==> src/rtl/instr_prefetch_pkg.sv <==
// Shared defaults, fetch FSM states and the FIFO entry layout for the
// instruction prefetch buffer.
package instr_prefetch_pkg;

   localparam int          DEPTH_DEF    = 4;
   localparam logic [31:0] RESET_PC_DEF = 32'h0000_0000;

   typedef enum logic [1:0] {
      IDLE    = 2'd0,
      WAIT    = 2'd1,
      DISCARD = 2'd2
   } fetch_state_t;

   typedef struct packed {
      logic [31:0] pc;
      logic [31:0] instr;
   } fetch_entry_t;

endpackage

==> src/rtl/instr_prefetch_fifo.sv <==
// Circular buffer of {pc, instr} entries; flush wins over push and pop.
module prefetch_fifo
   import instr_prefetch_pkg::*;
#(
   parameter int DEPTH = DEPTH_DEF
) (
   input  logic                     clk,
   input  logic                     reset,
   input  logic                     i_push,
   input  logic                     i_pop,
   input  logic                     i_flush,
   input  fetch_entry_t             i_wdata,
   output fetch_entry_t             o_head,
   output logic [$clog2(DEPTH):0]   o_count
);

   localparam int AW = $clog2(DEPTH);
   localparam logic [AW:0] FULL_C = (AW+1)'(DEPTH);

   fetch_entry_t  r_mem [DEPTH];
   logic [AW-1:0] r_wptr;
   logic [AW-1:0] r_rptr;
   logic [AW:0]   r_count;
   logic          w_pop;
   logic          w_push;

   assign w_pop  = i_pop & (r_count != '0);
   assign w_push = i_push & ((r_count != FULL_C) | w_pop);

   always_ff @(posedge clk) begin
      if (w_push && !i_flush)
         r_mem[r_wptr] <= i_wdata;
   end

   always_ff @(posedge clk or negedge reset) begin
      if (!reset) begin
         r_wptr  <= '0;
         r_rptr  <= '0;
         r_count <= '0;
      end else if (i_flush) begin
         r_wptr  <= '0;
         r_rptr  <= '0;
         r_count <= '0;
      end else begin
         if (w_push) r_wptr <= r_wptr + AW'(1);
         if (w_pop)  r_rptr <= r_rptr + AW'(1);
         r_count <= r_count + (AW+1)'(w_push) - (AW+1)'(w_pop);
      end
   end

   assign o_head  = r_mem[r_rptr];
   assign o_count = r_count;

endmodule

==> src/rtl/instr_prefetch.sv <==
// Instruction prefetch: single-outstanding fetch FSM feeding a small FIFO
// toward IF/ID, with redirect flush and discard of in-flight data.
module instr_prefetch
   import instr_prefetch_pkg::*;
#(
   parameter int          DEPTH    = DEPTH_DEF,
   parameter logic [31:0] RESET_PC = RESET_PC_DEF
) (
   input  logic                     clk,
   input  logic                     reset,
   output logic                     imem_req,
   output logic [31:0]              imem_addr,
   input  logic                     imem_ack,
   input  logic [31:0]              imem_rdata,
   output logic                     out_valid,
   input  logic                     out_ready,
   output logic [31:0]              out_instr,
   output logic [31:0]              out_pc,
   input  logic                     redirect,
   input  logic [31:0]              redirect_pc,
   output logic [$clog2(DEPTH):0]   fifo_count
);

   localparam int          CW      = $clog2(DEPTH) + 1;
   localparam logic [CW:0] DEPTH_C = (CW+1)'(DEPTH);

   fetch_state_t r_state;
   fetch_state_t w_state_nxt;
   logic [31:0]  r_fetch_pc;
   logic [31:0]  w_fetch_pc_nxt;
   logic         r_req;
   logic [31:0]  r_addr;
   logic         w_push;
   logic         w_pop;
   logic [CW:0]  w_count_nxt;
   logic         w_room;
   logic [31:0]  w_redir_pc;
   fetch_entry_t w_wdata;
   fetch_entry_t w_head;

   assign w_pop       = out_valid & out_ready;
   assign w_push      = (r_state == WAIT) & imem_ack & ~redirect;
   assign w_count_nxt = {1'b0, fifo_count} + (CW+1)'(w_push) - (CW+1)'(w_pop);
   // Issuing only when a slot is free after this edge reserves room for the reply.
   assign w_room      = (w_count_nxt < DEPTH_C);
   assign w_redir_pc  = redirect_pc & ~32'h3;

   always_comb begin
      w_state_nxt    = r_state;
      w_fetch_pc_nxt = r_fetch_pc;
      case (r_state)
         IDLE: begin
            if (redirect) begin
               w_fetch_pc_nxt = w_redir_pc;
               w_state_nxt    = WAIT;
            end else if (w_room) begin
               w_state_nxt    = WAIT;
            end
         end
         WAIT: begin
            if (redirect) begin
               w_fetch_pc_nxt = w_redir_pc;
               w_state_nxt    = imem_ack ? WAIT : DISCARD;
            end else if (imem_ack) begin
               w_fetch_pc_nxt = r_fetch_pc + 32'd4;
               w_state_nxt    = w_room ? WAIT : IDLE;
            end
         end
         DISCARD: begin
            if (redirect) begin
               w_fetch_pc_nxt = w_redir_pc;
               w_state_nxt    = imem_ack ? WAIT : DISCARD;
            end else if (imem_ack) begin
               w_state_nxt    = WAIT;
            end
         end
         default: w_state_nxt = IDLE;
      endcase
   end

   // In DISCARD the bus still carries the abandoned request's address.
   always_ff @(posedge clk or negedge reset) begin
      if (!reset) begin
         r_state    <= IDLE;
         r_fetch_pc <= RESET_PC;
         r_req      <= 1'b0;
         r_addr     <= RESET_PC;
      end else begin
         r_state    <= w_state_nxt;
         r_fetch_pc <= w_fetch_pc_nxt;
         r_req      <= (w_state_nxt != IDLE);
         r_addr     <= (w_state_nxt == DISCARD) ? r_addr : w_fetch_pc_nxt;
      end
   end

   assign w_wdata.pc    = r_fetch_pc;
   assign w_wdata.instr = imem_rdata;

   prefetch_fifo #(.DEPTH(DEPTH)) u_fifo (
      .clk     (clk),
      .reset   (reset),
      .i_push  (w_push),
      .i_pop   (w_pop),
      .i_flush (redirect),
      .i_wdata (w_wdata),
      .o_head  (w_head),
      .o_count (fifo_count)
   );

   assign imem_req  = r_req;
   assign imem_addr = r_addr;
   assign out_valid = (fifo_count != '0);
   assign out_instr = out_valid ? w_head.instr : 32'h0;
   assign out_pc    = out_valid ? w_head.pc    : 32'h0;

endmodule

==> config.mk <==
export PLATFORM = ihp-sg13g2
export DESIGN_NAME = instr_prefetch
export DESIGN_NICKNAME = d
export VERILOG_FILES = /design/src/rtl/instr_prefetch_pkg.sv /design/src/rtl/instr_prefetch_fifo.sv /design/src/rtl/instr_prefetch.sv
export SDC_FILE = /design/constraint.sdc
export NUM_CORES = 1
export LEC_CHECK = 0
export ABC_AREA = 0
export BUFFER_PORTS_ARGS = -buffer_cell sg13g2_buf_2
export CAP_MARGIN = 15
export CORE_ASPECT_RATIO = 0.7
export CORE_UTILIZATION = 45
export DETAILED_ROUTE_END_ITERATION = 10
export HOLD_SLACK_MARGIN = 0.12
export PLACE_DENSITY_LB_ADDON = 0.3
export SYNTH_ARGS = -nofsm -noshare
export SYNTH_HDL_FRONTEND = slang
export SYNTH_SLANG_ARGS = --single-unit
==> constraint.sdc <==
create_clock -name clk -period 2.1 [get_ports clk]
set_input_delay 0.525 -clock clk [delete_from_list [all_inputs] [get_ports clk]]
set_output_delay 0.525 -clock clk [all_outputs]
set_load 0.03 [all_outputs]
==> impl_metrics.tcl, run 1 <==
set metrics [dict create \
    clock_tree.buffer_depth 3 \
    wl_metal4_um 887 \
    slowest_delay_ps 350 \
    total_power_mw 21.4 \
    antenna_found_initial 0 \
    final_antenna_net_count 0 \
    grt_pass1_vias 11900 \
    cts_tree "done" \
    clk_pin_slew_ps 30 \
    area_delta_synth_final_pct 20.8 \
    final_common_cell "dfrbpq_1" \
    fin_crit_sh 0.904 \
    metal2Wirelength_um 29100 \
    min_path_type "flop to flop" \
    grt_pass1_wl_um 87100 \
    drv_fanout 0 \
    wl_per_cell_um 32.0 \
    vias 10800 \
    cts_buffers 51 \
    antenna_cells 0 \
    critPathCaptureType "output pin" \
    dp_cells 1746 \
    whs_ps 300 \
    syn_inst 1273 \
    ys_seq_area_frac 0.548 \
    fin_crit_ps 1900 \
    path_cells "buf_8, buf_8, buf_1, mux4_1, nor2b_1, buf_2" \
    crit_path_top_delay_cell "dfrbpq_1" \
    fin_nets 1868 \
    core_area_sq_um 64600 \
    p_per_area_nw_per_um2 601 \
    ctsHoldBuffers 0 \
    portBuffers 167 \
    synth_xor_xnor_area_share 0.00148 \
    initial_utilization 0.456 \
    synth_area_per_cell_sq_um 23.2 \
    fin_skew_ps 9.08 \
    crit_path_start_kind "flop" \
    setup_tns_ps 0 \
    setup_viol 0 \
    gr-usage-all-layers 0.0879 \
    vdd_drop_max_uv 9970 \
    viasPerCell 6.00 \
    cp_max_fo 8 \
    die_area_sq_um 85000 \
    rows 56 \
    drt_iter0_markers 472 \
    fp.dieW_um 341 \
    cts.sinks 330 \
    synth_top_area_cell "dfrbpq_1" \
    slew_headroom 0.857 \
    instances_no_fill 1804 \
    wl_metal3_um 27700 \
    ys_ff_latch 330 \
    synth_top_area_frac 0.548 \
    h-tree-depth 3 \
    grt_max_degree 9 \
    drc_errors 0 \
    fmax_mhz 526 \
    synth_comb_area_leader "multiplexers" \
    clock_latency_ps 280 \
    cp_common_cell "buf_8" \
    cp.required_ps 1570 \
    crit_type "flop to output pin" \
    gp_congestion 0.525 \
    p_leak_nw 2060 \
    synthesis.area_sq_um 29500 \
    worstPathArrival_ps 1370 \
    final_cell_mix "dfrbpq_1 (330), mux2_1 (281), tiehi (256)" \
    maxSlewViolCount 0 \
    fp.dieH_um 249 \
    final_hold_viol_count 0 \
    layout-drive-gt1-share 0.155 \
    overflow 0 \
    worst_pin_slew_ps 359 \
    maxCapViolCount 0 \
    synthDistinctLibCells 33 \
    synthMuxAreaShare 0.256 \
    n_tap_cell 0 \
    synthSimpleGateAreaFrac 0.103 \
    pin_count 170 \
    yosys_warnings 1 \
    dp_hpwl_um 44400 \
    synth_area_leaders "dfrbpq_1 (55%), mux2_1 (17%), mux4_1 (8.3%)" \
    dr.pass1.iters 4 \
    status "complete, no violations" \
    routed_wirelength_um 57700 \
    cts_root_buf "buf_16" \
    rsz0062_at_grt "false" \
    synth_compound_area_frac 0.0430 \
]
timing repair:
| action | CTS | global route |
|---|---|---|
| setup buffers | 0 | 0 |
| resized for setup | 0 | 2 |
| endpoints found under the setup margin | 0 | 10 |
cell type report:
cell class | count | area [sq um]
multi-input combinational | 796 | 11900
fill | 3322 | 29000
tie | 256 | 1860
sequential | 330 | 16200
timing repair buffer | 341 | 2960
inverter | 23 | 125
clock buffer | 58 | 2630
metrics by stage:
step	cell area [sq um]	setup WS (ps)	util
4_1_cts	35600	55.7	0.551
6_report	35600	201	0.551
5_1_grt	35600	1.09	0.551
2_1_floorplan	31300	465	-
3_3_place_gp	33000	73.4	0.510
3_5_place_dp	33000	33.4	0.510
worst max-delay path: cells and delay by family (launching register included):
| family | cells | cell delay (ps) |
|---|---|---|
| buffers and inverters | 4 | 510 |
| and+or+nand+nor | 1 | 110 |
| muxes | 1 | 110 |
| DFF | 1 | 350 |
path summary, 6_finish.rpt:
path / start / end / slack [ps] / depth (start not counted)
max reg2reg: r_fetch_pc[2] / imem_addr[13] / 330 / 7
max in group asynchronous: reset / imem_addr[1] / 1130 / 3
max: u_fifo.r_rptr[1] / out_instr[19] / 200 / 6
min: imem_addr[21] / imem_addr[21] / 300 / 2
min in group asynchronous: reset / imem_addr[18] / 440 / 1
min reg2reg: imem_addr[21] / imem_addr[21] / 300 / 2
where the power goes:
part	internal [mW]	switching, mW
Combinational	2.07	1.52
Clock	4.01	1.92
Sequential	11.1	0.763
Total	17.2	4.21
cell families (layout without fill, tap and decap cells):
| group | count (synthesis) | after routing |
|---|---|---|
| multiplexers | 345 | 345 |
| flip-flops | 330 | 330 |
| AND/OR/NAND/NOR | 328 | 328 |
| buffers and inverters | 146 | 422 |
| AO/OA/AOI/OAI | 120 | 120 |
| XOR/XNOR | 3 | 3 |
| other | 1 | 256 |
Yosys cell counts (all sizes together):
cell type / instances
o21ai: 43
nand2: 45
buf: 123
nor3: 22
or2: 7
a21o: 15
xor2: 1
and3: 12
a22oi: 15
xnor2: 2
a221oi: 18
mux2: 281
dfrbpq: 330
and2: 25
nand3: 19
nand4: 15
and4: 7
nand3b: 3
mux4: 64
a21oi: 29
nand2b: 14
nor2b: 83
tiehi: 1
inv: 23
nor2: 56
or4: 4
nor4: 16
metal layers:
| layer | vias to the layer above | GRT usage | share of wire |
|---|---|---|---|
| Metal1 | 5715 | - | - |
| Metal2 | 4914 | 0.199 | 0.50 |
| Metal3 | 182 | 0.156 | 0.48 |
| Metal4 | 8 | 0 | 0.015 |
| Metal5 | - | 0 | 0.0015 |
flip-flops by register name (all words and copies together), names as in the netlist:
signal / cells
imem_addr: 32
imem_req: 1
r_fetch_pc: 32
r_state: 2
u_fifo.o_count: 3
u_fifo.r_mem: 256
u_fifo.r_rptr: 2
u_fifo.r_wptr: 2
(Power assumes the default switching activity.)
==> inputs of run 2 (changes only) <==
clock period = 1.7 ns   (was 2.1 ns; I/O delays follow)
==> impl_metrics.tcl, run 2 (synthesis gave the netlist of run 1 again) <==
set metrics [dict create \
    clock_tree.buffer_depth 3 \
    fin_crit_ps 1630 \
    maxCapViolCount 0 \
    critPathCaptureType "output pin" \
    layout_setup_ws_ps 65.3 \
    cp_max_fo 8 \
    setup_viol 0 \
    drv_fanout 0 \
    grt_busiest_layer "Metal2" \
    largest_reg_flops 256 \
    crit_path_top_delay_cell "mux4_1" \
    portBuffers 167 \
    final_common_cell "dfrbpq_1" \
    grt_max_degree 9 \
    worstPathArrival_ps 1210 \
    instances_no_fill 1835 \
    setup_tns_ps 0 \
    core_area_sq_um 64600 \
    final_hold_viol_count 0 \
    antenna_cells 0 \
    gr-usage-all-layers 0.0880 \
    n_tap_cell 0 \
    rows 56 \
    multi_input_area_sq_um 11900 \
    fmax_mhz 612 \
    grt_use_metal3 0.160 \
    clk_pin_slew_ps 30 \
    placed_cell_area_sq_um 33700 \
    cts_root_buf "buf_16" \
    dr.pass1.iters 4 \
    regMostFlops "u_fifo.r_mem" \
    vias 11000 \
    gp_congestion 0.524 \
    ctsHoldBuffers 0 \
    min_from "imem_addr[5]" \
    p_per_area_nw_per_um2 728 \
    h-tree-depth 3 \
    cp-startpoint "u_fifo.r_rptr[0]" \
    antenna_found_initial 0 \
    whs_ps 293 \
    fin_crit_sh 0.962 \
    cp.required_ps 1270 \
    area_delta_synth_final_pct 24.6 \
    pin_count 170 \
    initial_utilization 0.456 \
    rsz0062_at_grt "true" \
    status "complete, no violations" \
    crit_type "flop to output pin" \
    fin_skew_ps 5.87 \
    min_path_type "flop to flop" \
    worst_pin_slew_ps 318 \
    drt_iter0_markers 416 \
    grt_util_metal4 0.000808 \
    fp.dieW_um 341 \
    fill_cells 3263 \
    final_antenna_net_count 0 \
    fin_nets 1899 \
    final_cell_mix "dfrbpq_1 (326), mux2_1 (281), tiehi (256)" \
    crit_path_start_kind "flop" \
    drc_errors 0 \
    cts_tree "done" \
    die_area_sq_um 85000 \
    overflow 0 \
    wl_per_cell_um 31.8 \
    grt_pass1_wl_um 87700 \
    final_area_sq_um 36800 \
    maxSlewViolCount 0 \
    dp_cells 1776 \
    cts.sinks 330 \
    routed_wirelength_um 58400 \
    grtUsagemetal2 0.194 \
    viasPerCell 6.02 \
    cp_common_cell "buf_8" \
    fp.dieH_um 249 \
    clock_latency_ps 270 \
    slowest_delay_ps 250 \
    seq_area_sq_um 16200 \
    slew_headroom 0.873 \
    p_leak_nw 2020 \
    vdd_drop_max_uv 12300 \
    dp_hpwl_um 45000 \
    r2r_start "r_fetch_pc[4]" \
    layout-drive-gt1-share 0.190 \
    path_cells "buf_16, buf_8, mux4_1, nor2b_2, buf_8" \
    grt_pass1_vias 12100 \
    cts_buffers 51 \
    pre_cts_ws_ps -70.0 \
]
## run 2: routing by layer
layer	part of all wire	vias to the layer above	routed length (um)
Metal5	0.0011	-	62
Metal4	0.013	8	749
Metal3	0.49	145	28500
Metal2	0.50	5118	29100
Metal1	-	5773	-
## run 2: path summary, 6_finish.rpt
kind                       cells after the start  slack, ps       endpoint
min in group asynchronous                      1        440  imem_addr[18]
setup reg to reg                               7        180  imem_addr[30]
hold reg to reg                                2        290   imem_addr[5]
hold / removal                                 2        290   imem_addr[5]
setup / recovery                               5         70     out_pc[18]
max in group asynchronous                      3        820   imem_addr[3]
## run 2: final cells by class
cell class | count | area share
Sequential cell | 330 | 0.440
Multi-Input combinational cell | 796 | 0.325
Timing Repair Buffer | 372 | 0.110
Clock buffer | 58 | 0.0716
Tie cell | 256 | 0.0505
Inverter | 23 | 0.00341
## run 2: critical path: cells and delay by family, from the launching register on
family / cells / cell delay, ps
buffers and inverters: 3 / 300
and+or+nand+nor: 1 / 170
muxes: 1 / 250
DFF: 1 / 210
## run 2: timing repair
action                     CTS  global route
setup endpoints to repair   58            57
setup buffers                1             1
gates resized for setup     37            33
pin swaps                    0             0
## run 2: through the flow
step	util	power, mW
floorplan	-	17.9
global placement	0.522	19.2
detailed placement	0.522	19.3
CTS	0.566	26.8
global route	0.569	27.6
finish	0.569	26.7
## run 2: power breakdown
group / internal, mW / total, mW / switching (mW)
Combinational: 2.75 / 4.75 / 2.00
Sequential: 13.7 / 14.6 / 0.909
Clock: 4.95 / 7.35 / 2.40
Total: 21.4 / 26.7 / 5.31
